<file path="config.mk">
export PLATFORM = ihp-sg13g2
export DESIGN_NAME = shared_bus_mux
export DESIGN_NICKNAME = d
export VERILOG_FILES = /design/src/rtl/cpu_bus_pkg.sv /design/src/rtl/onehot_prio_encoder.sv /design/src/rtl/shared_bus_mux.sv
export SDC_FILE = /design/constraint.sdc
export NUM_CORES = 1
export LEC_CHECK = 0
export BUFFER_PORTS_ARGS = -buffer_cell sg13g2_buf_2
export CAP_MARGIN = 10
export CORE_AREA = 20 20 268 271
export DETAILED_ROUTE_END_ITERATION = 10
export DIE_AREA = 0 0 288 291
export GPL_ROUTABILITY_DRIVEN = 0
export PLACE_DENSITY = 0.59
export SLEW_MARGIN = 20
export SYNTH_ARGS = -nofsm -noshare
export SYNTH_HDL_FRONTEND = slang
export SYNTH_SLANG_ARGS = --single-unit
</file>
<file path="constraint.sdc">
create_clock -name clock -period 3.15 [get_ports clock]
set_clock_uncertainty 0.2 [all_clocks]
set_input_delay 0 -clock clock [delete_from_list [all_inputs] [get_ports clock]]
set_output_delay 0 -clock clock [all_outputs]
set_load 0.02 [all_outputs]
</file>
<file path="src/rtl/cpu_bus_pkg.sv">
// rtl/cpu_bus_pkg.sv - shared CPU bus source indices and mode constants
// Ports: none (package).
package cpu_bus_pkg;

   localparam int R0  = 0;
   localparam int R1  = 1;
   localparam int R2  = 2;
   localparam int R3  = 3;
   localparam int R4  = 4;
   localparam int R5  = 5;
   localparam int R6  = 6;
   localparam int R7  = 7;
   localparam int R8  = 8;
   localparam int R9  = 9;
   localparam int R10 = 10;
   localparam int R11 = 11;
   localparam int R12 = 12;
   localparam int R13 = 13;
   localparam int R14 = 14;
   localparam int R15 = 15;
   localparam int HI     = 16;
   localparam int LO     = 17;
   localparam int ZHIGH  = 18;
   localparam int ZLOW   = 19;
   localparam int PC     = 20;
   localparam int MDR    = 21;
   localparam int INPORT = 22;
   localparam int CSIGN  = 23;

   localparam int N_BUS_SRC = 24;

   localparam int CONFLICT_PRIORITY = 0;
   localparam int CONFLICT_ZERO     = 1;

   localparam int HOLD_ZERO = 0;
   localparam int HOLD_LAST = 1;

endpackage

</file>
<file path="src/rtl/onehot_prio_encoder.sv">
// rtl/onehot_prio_encoder.sv - lowest-index priority encoder with any/multi detect
// Ports:
//   req   - request vector (expected one-hot or zero)
//   idx   - index of lowest set bit, 0 when none set
//   any   - at least one bit set
//   multi - two or more bits set
module onehot_prio_encoder #(
   parameter int N = 24
) (
   input  logic [N-1:0]          req,
   output logic [$clog2(N)-1:0]  idx,
   output logic                  any,
   output logic                  multi
);

   localparam int IW = $clog2(N);

   // Scan from the top down so the lowest set bit is written last and wins.
   always_comb begin
      idx = '0;
      for (int i = N - 1; i >= 0; i--) begin
         if (req[i]) idx = IW'(i);
      end
   end

   assign any = |req;

   // Clearing the lowest set bit leaves something only if a second bit was set.
   assign multi = |(req & (req - N'(1)));

endmodule

</file>
<file path="src/rtl/shared_bus_mux.sv">
// rtl/shared_bus_mux.sv - one-hot CPU bus multiplexer with hold, conflict resolution and error tracking
// Ports:
//   clock, reset_n   - rising-edge clock, asynchronous active-low reset
//   src_data         - packed sources, source i at [i*WIDTH +: WIDTH]
//   src_out          - per-source drive enables
//   err_clr          - synchronous clear of conflict_sticky / conflict_count
//   bus_out          - bus value (registered when OUT_REG=1, else combinational)
//   bus_valid        - some source enabled (registered)
//   bus_src          - encoded selected source, 0 when none or zeroed conflict (registered)
//   conflict         - more than one enable asserted (registered)
//   conflict_sticky  - set by any conflict until err_clr
//   conflict_count   - saturating count of conflict cycles
module shared_bus_mux
   import cpu_bus_pkg::*;
#(
   parameter  int N_SRC         = 24,
   parameter  int WIDTH         = 32,
   parameter  int OUT_REG       = 1,
   parameter  int HOLD_MODE     = 0,
   parameter  int CONFLICT_MODE = 0,
   parameter  int CNT_W         = 8,
   localparam int SRC_W         = $clog2(N_SRC)
) (
   input  logic                    clock,
   input  logic                    reset_n,
   input  logic [N_SRC*WIDTH-1:0]  src_data,
   input  logic [N_SRC-1:0]        src_out,
   input  logic                    err_clr,
   output logic [WIDTH-1:0]        bus_out,
   output logic                    bus_valid,
   output logic [SRC_W-1:0]        bus_src,
   output logic                    conflict,
   output logic                    conflict_sticky,
   output logic [CNT_W-1:0]        conflict_count
);

   logic [SRC_W-1:0] sel;
   logic             any;
   logic             multi;

   onehot_prio_encoder #(.N(N_SRC)) u_enc (
      .req   (src_out),
      .idx   (sel),
      .any   (any),
      .multi (multi)
   );

   logic [WIDTH-1:0] src_arr [N_SRC];

   for (genvar g = 0; g < N_SRC; g++) begin : g_unpack
      assign src_arr[g] = src_data[g*WIDTH +: WIDTH];
   end

   logic [WIDTH-1:0] hold_q;
   logic [WIDTH-1:0] d_next;
   logic [SRC_W-1:0] src_next;
   logic             zero_on_conflict;

   assign zero_on_conflict = multi && (CONFLICT_MODE == CONFLICT_ZERO);

   // A zeroed conflict also reports source 0, so the debug tap never names a
   // source that did not actually reach the bus.
   always_comb begin
      d_next   = '0;
      src_next = '0;
      if (!any) begin
         d_next = (HOLD_MODE == HOLD_LAST) ? hold_q : '0;
      end else if (!zero_on_conflict) begin
         d_next   = src_arr[sel];
         src_next = sel;
      end
   end

   always_ff @(posedge clock or negedge reset_n) begin
      if (!reset_n) begin
         hold_q <= '0;
      end else if (any) begin
         hold_q <= d_next;
      end
   end

   always_ff @(posedge clock or negedge reset_n) begin
      if (!reset_n) begin
         bus_valid <= 1'b0;
         bus_src   <= '0;
         conflict  <= 1'b0;
      end else begin
         bus_valid <= any;
         bus_src   <= src_next;
         conflict  <= multi;
      end
   end

   // Clear takes effect first, so a conflict in the clearing cycle is still
   // recorded as the first event of the new window.
   always_ff @(posedge clock or negedge reset_n) begin
      if (!reset_n) begin
         conflict_sticky <= 1'b0;
         conflict_count  <= '0;
      end else if (err_clr) begin
         conflict_sticky <= multi;
         conflict_count  <= multi ? CNT_W'(1) : '0;
      end else if (multi) begin
         conflict_sticky <= 1'b1;
         if (conflict_count != '1) conflict_count <= conflict_count + CNT_W'(1);
      end
   end

   if (OUT_REG != 0) begin : g_out_reg
      logic [WIDTH-1:0] bus_q;
      always_ff @(posedge clock or negedge reset_n) begin
         if (!reset_n) bus_q <= '0;
         else          bus_q <= d_next;
      end
      assign bus_out = bus_q;
   end else begin : g_out_comb
      assign bus_out = d_next;
   end

endmodule

</file>
<file path="ihp-sg13g2_excerpts/config.mk">
# Some lines of ihp-sg13g2/config.mk
# A value set with ?= is a default, which the design's own settings replace.
export DONT_USE_CELLS += \
sg13g2_lgcp_1 \
sg13g2_sighold \
sg13g2_slgcp_1 \
sg13g2_dfrbp_2
export IO_PLACER_V ?= Metal2
export IO_PLACER_H ?= Metal3
export MIN_ROUTING_LAYER    ?= Metal2
export MAX_ROUTING_LAYER    ?= Metal5
</file>
<file path="ihp-sg13g2_excerpts/tech.lef">
# Some lines of ihp-sg13g2/lef/sg13g2_tech.lef
LAYER Metal1
  TYPE ROUTING ;
  DIRECTION HORIZONTAL ;
  PITCH 0.42 ;
  WIDTH 0.16 ;
END Metal1
LAYER Metal2
  TYPE ROUTING ;
  DIRECTION VERTICAL ;
  PITCH 0.48 ;
  WIDTH 0.20 ;
END Metal2
LAYER Metal3
  TYPE ROUTING ;
  DIRECTION HORIZONTAL ;
  PITCH 0.42 ;
  WIDTH 0.20 ;
END Metal3
LAYER Metal4
  TYPE ROUTING ;
  DIRECTION VERTICAL ;
  PITCH 0.48 ;
  WIDTH 0.20 ;
END Metal4
LAYER Metal5
  TYPE ROUTING ;
  DIRECTION HORIZONTAL ;
  PITCH 0.42 ;
  WIDTH 0.20 ;
END Metal5
# Some lines of ihp-sg13g2/lef/sg13g2_stdcell.lef
SITE CoreSite
  CLASS CORE ;
  SIZE 0.48 BY 3.78 ;
END CoreSite
</file>
<file path="ihp-sg13g2_excerpts/setRC.tcl">
# Some lines of ihp-sg13g2/setRC.tcl
# Resistance in kohm and capacitance in pF, per um of wire. Final timing uses extracted values instead.
set_layer_rc -layer Metal2 -resistance 2.53519E-03 -capacitance 1.69121E-04
set_layer_rc -layer Metal3 -resistance 1.54329E-03 -capacitance 1.82832E-04
set_layer_rc -layer Metal4 -resistance 6.31424E-04 -capacitance 1.66454E-04
set_layer_rc -layer Metal5 -resistance 6.84051E-04 -capacitance 8.57431E-05
set_wire_rc -signal -resistance 2.07259E-03 -capacitance 1.73072E-04
set_wire_rc -clock -resistance 2.48603E-03 -capacitance 1.44812E-04
</file>
<file path="ihp-sg13g2_excerpts/cells.lib">
/* An excerpt, not the whole library; the values are those that the flow read. Cells: for some kinds
   of gate, the type with the most instances after synthesis of run 1. Some cells of the worst setup
   path after layout of run 1 are included. Delay tables are given for some arcs of that path, cut
   to the rows and columns near its slews and loads. Where several tables fit an arc's edges, the
   slowest sets its delay; tables that set no delay on this path are left out. Everything else is
   left out. */
/* ihp-sg13g2/lib/sg13g2_stdcell_typ_1p20V_25C.lib */
library (sg13g2_stdcell_typ_1p20V_25C) {
  delay_model : table_lookup;
  capacitive_load_unit (1,pf);
  leakage_power_unit : "1pW";
  time_unit : "1ns";
  voltage_unit : "1V";
  input_threshold_pct_fall : 50;
  input_threshold_pct_rise : 50;
  nom_temperature : 25;
  nom_voltage : 1.2;
  output_threshold_pct_fall : 50;
  output_threshold_pct_rise : 50;
  slew_lower_threshold_pct_fall : 20;
  slew_lower_threshold_pct_rise : 20;
  slew_upper_threshold_pct_fall : 80;
  slew_upper_threshold_pct_rise : 80;
  operating_conditions (sg13g2_stdcell_typ_1p20V_25C) {
    process : 1;
    temperature : 25;
    voltage : 1.2;
  }
  lu_table_template (TIMING_DELAY_7x7ds1) {
    variable_1 : input_net_transition;
    variable_2 : total_output_net_capacitance;
  }
  cell (sg13g2_a221oi_1) {
    area : 14.5152;
    cell_leakage_power : 157.856;
    pin (Y) {
      direction : "output";
      function : "!((A1*A2)+(B1*B2)+C1)";
      timing () {
        related_pin : "A1";
        timing_sense : negative_unate;
        timing_type : combinational;
        when : "(A2 * B1 * !B2 * !C1)";
        cell_rise (TIMING_DELAY_7x7ds1) {
          index_1 ("0.0186, 0.0966, 0.174");
          index_2 ("0.001, 0.0234, 0.039");
          values ( \
            "0.10679, 0.30735, 0.444921", \
            "0.135137, 0.3378, 0.475713", \
            "0.154811, 0.360753, 0.498959" \
          );
        }
      }
    }
    pin (A1) {
      direction : "input";
      capacitance : 0.00296655;
    }
    pin (A2) {
      direction : "input";
      capacitance : 0.00300247;
    }
    pin (B1) {
      direction : "input";
      capacitance : 0.00292453;
    }
    pin (B2) {
      direction : "input";
      capacitance : 0.00302059;
    }
    pin (C1) {
      direction : "input";
      capacitance : 0.0028559;
    }
  }
  cell (sg13g2_dlygate4sd3_1) {
    area : 16.3296;
    pin (X) {
      direction : "output";
      function : "A";
      timing () {
        related_pin : "A";
        timing_sense : positive_unate;
        timing_type : combinational;
        cell_rise (TIMING_DELAY_7x7ds1) {
          index_1 ("0.0966, 0.174, 0.3294, 0.6408");
          index_2 ("0.001, 0.0234");
          values ( \
            "0.385669, 0.463611", \
            "0.415674, 0.493533", \
            "0.461351, 0.539393", \
            "0.528205, 0.60632" \
          );
        }
      }
    }
    pin (A) {
      direction : "input";
      capacitance : 0.00150175;
    }
  }
  cell (sg13g2_mux4_1) {
    area : 38.1024;
    cell_leakage_power : 464.975;
    pin (X) {
      direction : "output";
      function : "(A0*(!S0*!S1))+(A1*(S0*!S1))+(A2*(!S0*S1))+(A3*(S0*S1))";
    }
    pin (A0) {
      direction : "input";
      capacitance : 0.0027824;
    }
    pin (A1) {
      direction : "input";
      capacitance : 0.00275974;
    }
    pin (A2) {
      direction : "input";
      capacitance : 0.00278105;
    }
    pin (A3) {
      direction : "input";
      capacitance : 0.00284281;
    }
    pin (S0) {
      direction : "input";
      capacitance : 0.00824878;
    }
    pin (S1) {
      direction : "input";
      capacitance : 0.00501805;
    }
  }
  cell (sg13g2_nand2_1) {
    area : 7.2576;
    cell_leakage_power : 81.2456;
    pin (Y) {
      direction : "output";
      function : "!(A*B)";
      timing () {
        related_pin : "A";
        timing_sense : negative_unate;
        timing_type : combinational;
        cell_fall (TIMING_DELAY_7x7ds1) {
          index_1 ("0.0186, 0.0966");
          index_2 ("0.001, 0.0234");
          values ( \
            "0.0301493, 0.124142", \
            "0.0529312, 0.165599" \
          );
        }
      }
    }
    pin (A) {
      direction : "input";
      capacitance : 0.00288593;
    }
    pin (B) {
      direction : "input";
      capacitance : 0.00297812;
    }
  }
  cell (sg13g2_nor4_1) {
    area : 10.8864;
    pin (Y) {
      direction : "output";
      function : "!(A+B+C+D)";
      timing () {
        related_pin : "A";
        timing_sense : negative_unate;
        timing_type : combinational;
        cell_fall (TIMING_DELAY_7x7ds1) {
          index_1 ("0.3294, 0.6408");
          index_2 ("0.001, 0.0234");
          values ( \
            "0.115183, 0.227509", \
            "0.155886, 0.312346" \
          );
        }
      }
    }
    pin (A) {
      direction : "input";
      capacitance : 0.00298675;
    }
    pin (B) {
      direction : "input";
      capacitance : 0.003003;
    }
    pin (C) {
      direction : "input";
      capacitance : 0.00297233;
    }
    pin (D) {
      direction : "input";
      capacitance : 0.00283259;
    }
  }
  cell (sg13g2_o21ai_1) {
    area : 9.072;
    pin (Y) {
      direction : "output";
      function : "!((A1+A2)*B1)";
      timing () {
        related_pin : "A2";
        timing_sense : negative_unate;
        timing_type : combinational;
        cell_fall (TIMING_DELAY_7x7ds1) {
          index_1 ("0.0966, 0.174");
          index_2 ("0.039, 0.0648");
          values ( \
            "0.233757, 0.340186", \
            "0.26575, 0.373535" \
          );
        }
      }
    }
    pin (A1) {
      direction : "input";
      capacitance : 0.00337155;
    }
    pin (A2) {
      direction : "input";
      capacitance : 0.0033406;
    }
    pin (B1) {
      direction : "input";
      capacitance : 0.00320963;
    }
  }
  cell (sg13g2_or2_1) {
    area : 9.072;
    pin (X) {
      direction : "output";
      function : "(A+B)";
      timing () {
        related_pin : "B";
        timing_sense : positive_unate;
        timing_type : combinational;
        cell_rise (TIMING_DELAY_7x7ds1) {
          index_1 ("0.0966, 0.174");
          index_2 ("0.0234, 0.039");
          values ( \
            "0.152687, 0.196159", \
            "0.174958, 0.218268" \
          );
        }
      }
    }
    pin (A) {
      direction : "input";
      capacitance : 0.00246875;
    }
    pin (B) {
      direction : "input";
      capacitance : 0.00229712;
    }
  }
}
</file>
-- After elaboration in Yosys (flattened, before gate mapping)
Cells that the tools add are included.
Widths: inputs -> output; s select.
- logic and storage cells: 52
- bits of input ports: 795
- register bits: 48
- muxes and demuxes: 35
- bitwise gates (word level): 2
- reduce and logical (&&, ||, !) cells: 5
- magnitude comparators: 1
- add/sub/neg operators: 2
- equal/unequal tests: 1
- operators by type and width (cell ; number):
    $bmux 32 s5 ; 1
    $mux 5 ; 25
    $mux 32 ; 3
    $reduce_or 24->1 ; 2
    $and 24x24->24 ; 1
    $mux 8 ; 3
    $sub 24x1->24 const B ; 1
    $add 8x1->8 const B ; 1
    $ne 8x8->1 const B ; 1
    $ge 6x6->1 const B ; 1
    $not 5->6 ; 1
    $reduce_bool 2->1 ; 2
    $mux 1 ; 3
    $reduce_and 2->1 ; 1

-- Logic depth before layout (Yosys ltp)
Gate-level depths: netlist of run 1.
- depth after elaboration: 29
- depth in mapped cells: 14
- depth with buffers taken out: 10

-- By module
From an unflattened synthesis of run 1, not the netlist that was laid out.
- cells, all modules: 983
- area total of the unflattened synthesis: 17180.4 um^2
- by module, submodules not included (module ; cells each ; area each (um^2) ; times used):
    shared_bus_mux ; 891 ; 16293.3 ; 1
    onehot_prio_encoder ; 92 ; 887.1 ; 1

-- Least setup slack after synthesis of run 1
OpenSTA, ideal clock, no wires.
- kind: input-to-reg
- from: input port src_out[15]
- to: register conflict_count[4]
- data required time: 2828 ps
- arrival: 1392 ps
- slack: 1436 ps
- stages on the path: 10
- path buffers: 1
- path through: or4_1 > buf_4 > nor4_2 > nand3_1 > o21ai_1 > a22oi_1 > nor4_2 > nor2_2 > nand4_1 > mux2_1
- cells in the longest elaborated chain, start to end: 5
- RTL lines (item ; line ; source):
    start: declaration ; shared_bus_mux.sv:27 ; input logic [N_SRC-1:0] src_out,
    $sub 24x1->24 ; onehot_prio_encoder.sv:29 ; assign multi = |(req & (req - N'(1)));
    $and 24x24->24 * ; onehot_prio_encoder.sv:29 ;
    $reduce_or 24->1 * ; onehot_prio_encoder.sv:29 ;
    $reduce_bool 2->1 (no line) * ; - ;
    $reduce_and 2->1 (no line) * ; - ;
    end signal: assignment ; shared_bus_mux.sv:102 ; conflict_count <= multi ? CNT_W'(1) : '0;
    end signal: assignment ; shared_bus_mux.sv:105 ; if (conflict_count != '1) conflict_count <= conflict_count + CNT_W'(1);
    end: declaration ; shared_bus_mux.sv:34 ; output logic [CNT_W-1:0] conflict_count
Mark *: on every way between the ends. The rest lies on a longest branch, timed or not.
A chain may end at the register's enable or synchronous reset.

-- Worst setup path in the final report of run 1
- from: input port src_out[0]
- to: register g_out_reg.bus_q[18], in the netlist bus_out[18]
- cells in the longest elaborated chain, start to end: 6
- RTL lines (item ; line ; source):
    $mux 5 ; onehot_prio_encoder.sv:22 ; if (req[i]) idx = IW'(i);
    $not 5->6 (not written as such) ; shared_bus_mux.sv:69 ; d_next = src_arr[sel];
    $bmux 32 s5 ; shared_bus_mux.sv:69 ;
    $mux 32 (not written as such) (2 in a row) ; shared_bus_mux.sv:69 ;
    $mux 32 * ; shared_bus_mux.sv:66 ; if (!any) begin
    via d_next[18] ; shared_bus_mux.sv:55 ; logic [WIDTH-1:0] d_next;
    end signal: assignment ; shared_bus_mux.sv:113 ; else bus_q <= d_next;
    end: declaration ; shared_bus_mux.sv:110 ; logic [WIDTH-1:0] bus_q;
Mark *: on every way through the listed nets, which the timed path passes. The rest lies on a longest branch. The select of a mux whose other input is x is not followed.

-- Use of the excerpt's cells after synthesis of run 1
- cells by type (cell type ; number ; area of all instances (um^2)):
    mux4_1 ; 116 ; 4419.9
    nand2_1 ; 104 ; 754.8
    a221oi_1 ; 78 ; 1132.2
    o21ai_1 ; 49 ; 444.5
    or2_1 ; 35 ; 317.5
    nor4_1 ; 34 ; 370.1
    other types (26) ; 464 ; 6847.4
    all cells ; 880 ; 14286.5

-- Slew, load and delay along the final worst setup path of run 1
With extracted wires. A load is pins plus wire; the timer also models wire resistance, so a delay can differ from the table's value at that load.
- kind: input-to-reg
- input arrival: 0.0000 ns
- arcs (cell type ; pins ; edges ; wire delay to the input (ns) ; slew at the input (ns) ; load capacitance (pF) ; cell delay (ns)):
    buf_2 ; A -> X ; fall -> fall ; 0.0002 ; 0.0003 ; 0.0226 ; 0.0812
    dlygate4sd3_1 ; A -> X ; fall -> fall ; 0.0004 ; 0.0458 ; 0.0039 ; 0.3841
    nor3_1 ; A -> Y ; fall -> rise ; 0.0000 ; 0.0394 ; 0.0132 ; 0.1916
    dlygate4sd3_1 ; A -> X ; rise -> rise ; 0.0002 ; 0.1966 ; 0.0042 ; 0.4333
    nand2_1 ; A -> Y ; rise -> fall ; 0.0000 ; 0.0386 ; 0.0072 ; 0.0634
    nor2_1 ; B -> Y ; fall -> rise ; 0.0000 ; 0.0611 ; 0.0115 ; 0.1131
    or2_1 ; B -> X ; rise -> rise ; 0.0001 ; 0.1174 ; 0.0247 ; 0.1619
    o21ai_1 ; A2 -> Y ; rise -> fall ; 0.0004 ; 0.1070 ; 0.0405 ; 0.2433
    buf_1 ; A -> X ; fall -> fall ; 0.0016 ; 0.2498 ; 0.0242 ; 0.1804
    a221oi_1 ; A1 -> Y ; fall -> rise ; 0.0001 ; 0.0838 ; 0.0344 ; 0.4292
    nor4_1 ; A -> Y ; rise -> fall ; 0.0016 ; 0.4782 ; 0.0036 ; 0.1502
    dlygate4sd3_1 ; A -> X ; fall -> fall ; 0.0000 ; 0.1084 ; 0.0039 ; 0.4176
- arrival: 2.8543 ns
- data required time: 3.0146 ns
- slack: 0.1602 ns

==> metrics.cfg, run 1 <==
[run_status]
status=complete, but fails checks
violations=negative hold slack

[floorplan]
initial_core_util_pct=23.5
die_h_um=291
dieArea_um2=83800
rows=65
tap-cell-count=0
core_um2=60900
chipWidth_um=288
io_pins=843

[final_layout]
final_cells=1867
syn_to_final_growth_pct=67.7
n_antenna_cell=0
post-route-util_pct=39.4
fin_area_um2=24000
drive_above_1_share_pct=47.4
nNetsFinal=2664

[placement]
io_buffers=842
place_area_um2=22100
place_inst=1761
place_hpwl_um=86200
pre_cts_slack_ns=0.209

[cts]
numCtsBuffers=9
cts_tree=built
clk_latency_ns=0.18
htreeDepth=3
path_clk_slew_ns=0.04
cts.path.max_buffers=2
root_buffer=buf_8
numClockSinks=48

[run]
cap_violations=0

[critical_path]
criticalPathCategory=input port to register
crit_path_end_kind=register
critPathMaxFanout=7
r2r_slack_ns=1.70
critPathArrivalTime_ns=2.85
crit_path_start_kind=input port
critPathRequiredTime_ns=3.01

[yosys]
syn_avg_cell_area_um2=16.2
syn_inst=880
seq_area_frac_synth_pct=16.5
yosys.area_share.simple_pct=21.9
synth_comb_area_leader=multiplexers
ys_seq_elements=48
synth_top_cell_area_share_pct=30.9
ys_top_cells_by_area=mux4_1 31%, dfrbpq_1 16%, mux2_1 10%, a221oi_1 7.9%, nand2_1 5.3%
synth_nets=1675
synth_compound_gate_area_share_pct=14.0
synth_largest_area_cell=mux4_1
ys_types=32
syn_area_um2=14300
muxShareOfSynthArea_pct=41.0
ys.warnings.count=1
synth_xor_area_share_pct=0.102

[sta]
rsz0062_at_grt=no
hold_slack_ns=-0.00433
finalSetupViolCount=0
tightest_slew_ns=0.716
final.period_utilization_pct=94.9
drv_fanout=0
tns_ns=0
max_slew_margin_pct=71.4
worst_slack_ns=0.160
fin_crit_ns=2.99
finalHoldViolCount=1
finalMaxSlewViolations=0
clock.fmax_ghz=0.334

[power_and_ir_drop]
internal-power_mw=1.72
power_density_nw_per_um2=100
clockPowerShare_pct=17.2
power_switching_uw=683
vdd_drop_max_uv=1310
p_seq_share_pct=37.0
p_sw_share_pct=28.4
p_leak_nw=2470
total_power_mw=2.41
combinationalPowerShare_pct=45.8

[detailed_routing]
drtAntennaViolNets=0
wl_per_cell_um=51.2
viasPerCell=6.53
drt_iter0_drc=804
dr_total_vias=12200
wl_um=95600
drc_errors=0
drt-pass1-iter-count=5

[min_path]
hold_path_class=input port to register

[global_route]
grt_max_degree=9
grtUsageTotal_pct=14.3
grt_pass1_wl_um=125000
grt_pass1_vias=12700
gr-total-overflow=0
grt_antenna_before_repair=0

[routing by layer]
| metal | up-vias | GRT usage (%) | wire length (µm) |
|---|---|---|---|
| Metal1 | 5599 | - | - |
| Metal2 | 6077 | 33.8 | 46600 |
| Metal3 | 495 | 24.2 | 44700 |
| Metal4 | 18 | 0.402 | 4090 |
| Metal5 | - | 0 | 220 |
[registers in the layout, indices dropped and copies added, names as in the netlist]
name,count
bus_out,32
bus_src,5
bus_valid,1
conflict,1
conflict_count,8
conflict_sticky,1
[cells in the final DEF (no fill, tap or decap), types with 11 or more instances in the layout]
| cell type | n |
|---|---|
| a21oi_1 | 13 |
| nor4_1 | 34 |
| nand2_1 | 104 |
| mux2_1 | 79 |
| mux4_1 | 116 |
| dlygate4sd3_1 | 97 |
| buf_2 | 861 |
| a221oi_1 | 78 |
| a21o_1 | 20 |
| and2_1 | 34 |
| buf_1 | 114 |
| nor3_1 | 11 |
| or2_1 | 35 |
| nor2_1 | 50 |
| dfrbpq_1 | 48 |
| o21ai_1 | 49 |
| nand3_1 | 62 |
| buf_8 | 12 |
| inv_1 | 12 |
[critical path, stage by stage]
cell	delay [ns]
buf_2	0.08
dlygate4sd3_1	0.38
nor3_1	0.19
dlygate4sd3_1	0.43
nand2_1	0.06
nor2_1	0.11
or2_1	0.16
o21ai_1	0.24
buf_1	0.18
a221oi_1	0.43
nor4_1	0.15
dlygate4sd3_1	0.42
[cell usage after synthesis]
cell type / instances
nor2_2: 2
and3_1: 2
xnor2_1: 1
a21oi_2: 1
o21ai_1: 49
nor4_2: 3
mux4_1: 116
or2_1: 35
or4_1: 1
buf_1: 59
a22oi_1: 3
buf_8: 3
nor2b_1: 6
nor3_1: 11
nand3_1: 62
mux2_1: 79
buf_2: 30
dfrbpq_1: 48
a221oi_1: 78
nor2_1: 52
and2_1: 34
or3_1: 2
or4_2: 1
a21o_1: 20
a21oi_1: 13
nand4_1: 2
nand2_1: 104
and4_1: 2
nand2b_1: 7
inv_1: 13
buf_4: 7
nor4_1: 34
[logic make-up (layout without fill, tap and decap cells)]
family / Yosys count / after routing
and+or+nand+nor: 360 / 360
muxes: 195 / 195
AOI/OAI and AO/OA: 164 / 164
buffers and inverters: 112 / 1099
DFF: 48 / 48
xor gates and xnor gates: 1 / 1
[layout make-up]
cell class	count	area, µm²
clock buffers	9	212
fillers	3950	36900
inverters	13	72.6
multi-input cells	720	11000
flip-flops and latches	48	2350
repair buffers	1077	10300
[power groups by stage]
stage               Sequential (mW)  Combinational (mW)  Clock (mW)
finish                        0.890                1.10       0.413
global route                  0.894                1.16       0.441
CTS                           0.891                1.09       0.419
detailed placement            0.898               0.995           0
global placement              0.898               0.988           0
floorplan                     0.925               0.410           0
[timing repair]
action	4_1_cts	5_1_grt
hold buffers	97	0
setup buffers	0	0
endpoints found under the hold margin	45	0
endpoints found under the setup margin	0	18
gates resized for setup	0	6
[final timing paths]
check,startpoint,end,cells past startpoint
min in group asynchronous,reset_n,bus_out[16],2
worst min-delay path,src_data[226],bus_out[2],3
worst max register to register,conflict_count[1],conflict_count[4],6
worst max-delay path,src_out[0],bus_out[18],12
worst min register to register,conflict_sticky,conflict_sticky,2
max in group asynchronous,reset_n,conflict_count[5],5
Note: power is estimated with default switching activity, not from simulation.
==> inputs of run 2 (changes only) <==
--- a/config.mk
+++ b/config.mk
@@ -11,6 +11,7 @@
 export DETAILED_ROUTE_END_ITERATION = 10
 export DIE_AREA = 0 0 288 291
 export GPL_ROUTABILITY_DRIVEN = 0
+export HOLD_SLACK_MARGIN = 0.12
 export PLACE_DENSITY = 0.59
 export SLEW_MARGIN = 20
 export SYNTH_ARGS = -nofsm -noshare
==> run 2 against run 1 <==
Compared with the run above: the flow now finishes without violations; combinational power is essentially flat; critical path depth grew 3; register-to-register slack lost 0.05 ns; clock-buffer cell count is the same; sequential power is essentially flat; wire length grew 0.17%; highest routed layer unchanged; critical path type unchanged; sequential cell count is the same; fmax is essentially flat.
==> metrics.cfg, run 2 (same netlist as run 1, synthesis figures left out) <==
[final_layout]
multiInputGateArea_um2=11000  ; +0.13%
fin_area_um2=24400  ; +1.7%
final_cells=1890  ; +1.2%
seq_area_um2=2350  ; unchanged
final_common_cell=buf_2
syn_to_final_growth_pct=70.5
nNetsFinal=2687  ; +0.86%
n_antenna_cell=0  ; unchanged
largest_reg_flops=32  ; unchanged
fillCellCount=3940  ; -0.25%
drive_above_1_share_pct=47.0  ; -0.37 points
most-common-layout-cells=862 x buf_2, 119 x dlygate4sd3_1, 116 x mux4_1, 113 x buf_1, 104 x nand2_1

[min_path]
hold_path_class=register to register
hold_end=conflict_count[7]
hp-start=conflict_count[7]
min_path_cells=2  ; -1

[power_and_ir_drop]
p_leak_nw=2450  ; -0.79%
total_power_mw=2.43  ; +1.0%
vdd_drop_max_uv=1310  ; -0.60%
power_density_nw_per_um2=99.8  ; -0.63%

[cts]
root_buffer=buf_8
clk_latency_ns=0.18  ; about the same
cts_tree=built
path_clk_slew_ns=0.04  ; about the same
htreeDepth=3  ; unchanged
numCtsBuffers=9  ; unchanged
numClockSinks=48  ; unchanged
cts.path.max_buffers=2  ; unchanged

[sta]
fin_crit_ns=2.99  ; +0.00250 ns
worst_slack_ns=0.158  ; -0.00250 ns
clock.fmax_ghz=0.334  ; about the same
rsz0062_at_grt=no
finalMaxSlewViolations=0  ; unchanged
tns_ns=0  ; unchanged
finalSetupViolCount=0  ; unchanged
tightest_slew_ns=0.729  ; +0.0131 ns
drv_fanout=0  ; unchanged
final.period_utilization_pct=95.0  ; about the same
finalHoldViolCount=0  ; -1
max_slew_margin_pct=70.9  ; -0.52 points

[placement]
place_area_um2=22100  ; unchanged
io_buffers=842  ; unchanged
place_hpwl_um=86200  ; unchanged
pre_cts_slack_ns=0.209  ; unchanged
place_inst=1761  ; unchanged

[detailed_routing]
drtAntennaViolNets=0  ; unchanged
viasPerCell=6.48  ; -0.71%
dr_total_vias=12300  ; +0.51%
metal3_length_um=44800  ; +0.19%
metal4RoutedLength_um=4020  ; -1.7%
wl_per_cell_um=50.7  ; -1.1%
drt_iter0_drc=787  ; -2.1%
drc_errors=0  ; unchanged
wl_um=95700  ; +0.17%
metal2Wirelength_um=46800  ; +0.49%
drt-pass1-iter-count=5  ; unchanged

[floorplan]
core_um2=60900  ; unchanged
initial_core_util_pct=23.5  ; unchanged
io_pins=843  ; unchanged
die_h_um=291  ; unchanged
chipWidth_um=288  ; unchanged
rows=65  ; unchanged
dieArea_um2=83800  ; unchanged
tap-cell-count=0  ; unchanged

[critical_path]
crit_chain=buf_2 -> nor2_1 -> a221oi_1 -> o21ai_1 -> and4_1 -> or3_1 -> buf_2 -> buf_1 -> buf_1 -> buf_1 -> mux4_1 -> dlygate4sd3_1 -> nor2_1 -> nor4_1 -> dlygate4sd3_1
r2r_cells=5  ; -1
worstReg2RegEnd=conflict_count[6]
critPathMaxFanout=8  ; +1
cpMostUsedCell=buf_1
r2r_slack_ns=1.65  ; -0.05 ns
slowest_delay_ns=0.40  ; -0.03 ns
crit_path_start_kind=input port
critPathRequiredTime_ns=3.02  ; about the same
path_delay_family=buffers and inverters
criticalPathCategory=input port to register
cp_slowest_cell=dlygate4sd3_1
critPathArrivalTime_ns=2.87  ; +0.02 ns
crit_path_end_kind=register
r2r_start=conflict_count[1]
cp.buffers_inverters=7  ; +2

[global_route]
gr-total-overflow=0  ; unchanged
grt_pass1_vias=12800  ; +0.67%
grt_max_degree=9  ; unchanged
grtUsageTotal_pct=14.4  ; +0.034 points
grt_pass1_wl_um=126000  ; +0.34%
grt_antenna_before_repair=0  ; unchanged

[run_status]
status=completed

[run]
cap_violations=0  ; unchanged

[run 2: power breakdown]
part           internal (mW)  switching, mW
clock network          0.211          0.203
registers              0.873         0.0172
logic                  0.653          0.470
[run 2: worst reg2reg max path, stage delays in order (launching register included)]
cell,delay [ns]
dfrbpq_1,0.26
and4_1,0.19
nand3_1,0.14
nor4_1,0.14
dlygate4sd3_1,0.42
nor3_1,0.03
[run 2: layer usage]
| metal | global-route usage, % | part of all wire [%] | vias up |
|---|---|---|---|
| Metal5 | 0 | 0.14 | - |
| Metal4 | 0.479 | 4.2 | 12 |
| Metal3 | 24.2 | 47 | 498 |
| Metal2 | 33.9 | 49 | 6096 |
| Metal1 | - | - | 5645 |
[run 2: what timing repair did]
action / in CTS / in global routing
endpoints found under the setup margin: 0 / 25
endpoints found under the hold margin: 51 / 0
hold buffers: 119 / 0
gates resized for setup: 0 / 10
setup buffers: 0 / 1
[run 2: metrics by stage]
| step | utilization, % | hold slack, ns |
|---|---|---|
| 6_report | 40.0 | 0.126 |
| 5_1_grt | 40.0 | 0.141 |
| 4_1_cts | 39.9 | 0.127 |
| 3_5_place_dp | 36.4 | -0.0187 |
| 3_3_place_gp | 36.4 | -0.0268 |
| 2_1_floorplan | - | -0.103 |
[run 2: worst max-delay path by stage]
stage	from	end	slack, ns	cells after the start
global placement	src_out[21]	bus_out[17]	0.21	13
global route	src_out[3]	bus_out[8]	0.005	15
floorplan	src_out[15]	conflict_count[4]	1.44	10
detailed placement	src_out[21]	bus_out[17]	0.21	13
CTS	src_out[21]	bus_out[17]	0.05	14
finish	src_out[21]	bus_out[21]	0.16	15
[run 2: area by class of cell]
class,count,share of cell area (%)
Timing Repair Buffer,1100,44.0
Sequential cell,48,9.65
Clock buffer,9,0.871
Multi-Input combinational cell,720,45.2
Inverter,13,0.313
==> inputs of run 3 (changes only) <==
--- a/config.mk
+++ b/config.mk
@@ -12,7 +12,6 @@
 export DIE_AREA = 0 0 288 291
 export GPL_ROUTABILITY_DRIVEN = 0
 export HOLD_SLACK_MARGIN = 0.12
-export PLACE_DENSITY = 0.59
 export SLEW_MARGIN = 20
 export SYNTH_ARGS = -nofsm -noshare
 export SYNTH_HDL_FRONTEND = slang
==> constraint.sdc (replaced) <==
create_clock -name clock -period 3.15 [get_ports clock]
set_clock_uncertainty 0.2 [all_clocks]
set_input_delay 0.315 -clock clock [delete_from_list [all_inputs] [get_ports clock]]
set_output_delay 0.315 -clock clock [all_outputs]
set_load 0.02 [all_outputs]
==> run 3 against run 2 <==
Compared with the run above: die area is the same; global-route usage shrank 0.22 points; fmax grew 8.1%; sequential share of layout area grew 0.70 points; clock power is essentially flat; critical endpoint is now bus_out[26]; critical path depth shrank 3; design area shrank 6.8%; non-clock buffer count shrank 94; sequential power is essentially flat; core utilization shrank 2.7 points; highest routed layer unchanged.
==> metrics.cfg, run 3 (same netlist as run 1, synthesis figures left out) <==
[run_status]
status=completed

[min_path]
hp-start=conflict_count[0]
min_path_cells=2  ; unchanged
hold_path_class=register to register
hold_end=conflict_count[0]

[global_route]
grt_antenna_before_repair=3  ; +3
grt_max_degree=9  ; unchanged
grt_pass1_wl_um=123000  ; -2.2%
grtUsageTotal_pct=14.1  ; -0.22 points
grt_pass1_vias=12300  ; -3.8%
gr-total-overflow=0  ; unchanged

[power_and_ir_drop]
combinationalPowerShare_pct=43.8  ; -2.4 points
vdd_drop_max_uv=4590  ; +250%
clockPowerShare_pct=17.8  ; +0.7 points
p_sw_share_pct=28.9  ; +0.48 points
p_leak_nw=2530  ; +3.2%
power_density_nw_per_um2=102  ; +2.4%
power_switching_uw=670  ; -2.9%
internal-power_mw=1.65  ; -5.2%
total_power_mw=2.32  ; -4.5%
p_seq_share_pct=38.3  ; +1.7 points

[floorplan]
chipWidth_um=288  ; unchanged
dieArea_um2=83800  ; unchanged
rows=65  ; unchanged
die_h_um=291  ; unchanged
tap-cell-count=0  ; unchanged
initial_core_util_pct=23.5  ; unchanged
io_pins=843  ; unchanged
core_um2=60900  ; unchanged

[sta]
clock.fmax_ghz=0.361  ; +8.1%
final.period_utilization_pct=87.9  ; -7.1 points
tns_ns=0  ; unchanged
worst_slack_ns=0.382  ; +0.225 ns
finalSetupViolCount=0  ; unchanged
max_slew_margin_pct=61.6  ; -9.4 points
finalHoldViolCount=0  ; unchanged
finalMaxSlewViolations=0  ; unchanged
rsz0062_at_grt=no
fin_crit_ns=2.77  ; -0.225 ns
tightest_slew_ns=0.964  ; +0.234 ns
drv_fanout=0  ; unchanged

[run]
cap_violations=0  ; unchanged

[placement]
place_hpwl_um=86400  ; +0.26%
pre_cts_slack_ns=0.160  ; -0.0499 ns
io_buffers=842  ; unchanged
place_inst=1784  ; +1.3%

[critical_path]
crit_path_end_kind=register
crit_path_start_kind=input port
r2r_cells=6  ; +1
r2r_slack_ns=1.70  ; +0.05 ns
r2r_start=conflict_count[1]
critPathMaxFanout=8  ; unchanged
criticalPathCategory=input port to register
critPathArrivalTime_ns=2.62  ; -0.25 ns
worstReg2RegEnd=conflict_count[3]
critPathLaunch=src_out[10]
critPathRequiredTime_ns=3.00  ; -0.02 ns

[final_layout]
final_cells=1797  ; -4.9%
syn_to_final_growth_pct=59.0
largest_reg_flops=32  ; unchanged
most-common-layout-cells=865 x buf_2, 122 x buf_1, 116 x mux4_1, 104 x nand2_1, 79 x mux2_1
nNetsFinal=2593  ; -3.5%
post-route-util_pct=37.3  ; -2.7 points
fillCellCount=3995  ; +1.4%
final_common_cell=buf_2
drive_above_1_share_pct=49.9  ; +2.9 points

[detailed_routing]
metal2Wirelength_um=45200  ; -3.5%
wl_um=94400  ; -1.4%
metal3_length_um=44200  ; -1.3%
drt-pass1-iter-count=5  ; unchanged
wl_per_cell_um=52.5  ; +3.7%
routed.top_layer=Metal5
drc_errors=0  ; unchanged
viasPerCell=6.63  ; +2.3%
dr_total_vias=11900  ; -2.7%
drtAntennaViolNets=0  ; unchanged
metal4RoutedLength_um=4320  ; +7.4%
drt_iter0_drc=970  ; +23%

[cts]
cts.path.max_buffers=2  ; unchanged
post-cts-setup-buffer-count=0  ; unchanged
clk_latency_ns=0.19  ; about the same
numClockSinks=48  ; unchanged
path_clk_slew_ns=0.03  ; about the same
htreeDepth=3  ; unchanged
cts_tree=built
root_buffer=buf_8
numCtsBuffers=9  ; unchanged

run 3: worst max path at each step:
stage | end | slack [ns] | cells after the start
2_1_floorplan | conflict_count[4] | 1.12 | 10
3_3_place_gp | bus_out[26] | 0.1 | 12
3_5_place_dp | bus_out[26] | 0.16 | 12
4_1_cts | bus_out[26] | 0.38 | 12
5_1_grt | bus_out[26] | 0.21 | 12
6_report | bus_out[26] | 0.38 | 12
run 3: per-layer routing:
layer	vias to the layer above	GRT usage [%]
Metal5	-	0.215
Metal4	37	0.721
Metal3	519	23.9
Metal2	5903	32.7
Metal1	5459	-
run 3: final cells by class:
class,instances,area (µm²),area share [%]
antenna,1,5.44,0.0240
timing repair buffer,1006,9080,40.0
multi-input combinational,720,11000,48.4
clock buffer,9,212,0.935
inverter,13,70.8,0.312
sequential,48,2350,10.4
run 3: what timing repair did:
item                                   4_1_cts  5_1_grt
endpoints found under the hold margin        4        0
resized for setup                            0        0
hold buffers                                 3        0
run 3: power by group through the flow:
stage          Combinational [mW]  Sequential [mW]  Clock [mW]
3_5_place_dp                 1.00            0.896           0
6_report                     1.02            0.890       0.414
4_1_cts                      1.01            0.889       0.415
5_1_grt                      1.07            0.891       0.441
3_3_place_gp                0.992            0.895           0
2_1_floorplan               0.410            0.925           0
run 3: stage by stage:
| step | hold WS, ns | instance area [µm²] |
|---|---|---|
| floorplan | 0.128 | 14300 |
| detailed placement | 0.0877 | 22400 |
| finish | 0.154 | 22700 |
| CTS | 0.151 | 22700 |
| global placement | 0.0844 | 22400 |
| global route | 0.137 | 22700 |
run 3: worst max-delay path, stage by stage:
cell and delay (ns):
buf_2 0.08, or2_1 0.17, or3_1 0.15, o21ai_1 0.10, nand2_1 0.18, inv_1 0.24, buf_2 0.27, buf_2 0.21
buf_2 0.23, mux4_1 0.28, o21ai_1 0.28, nor4_1 0.11
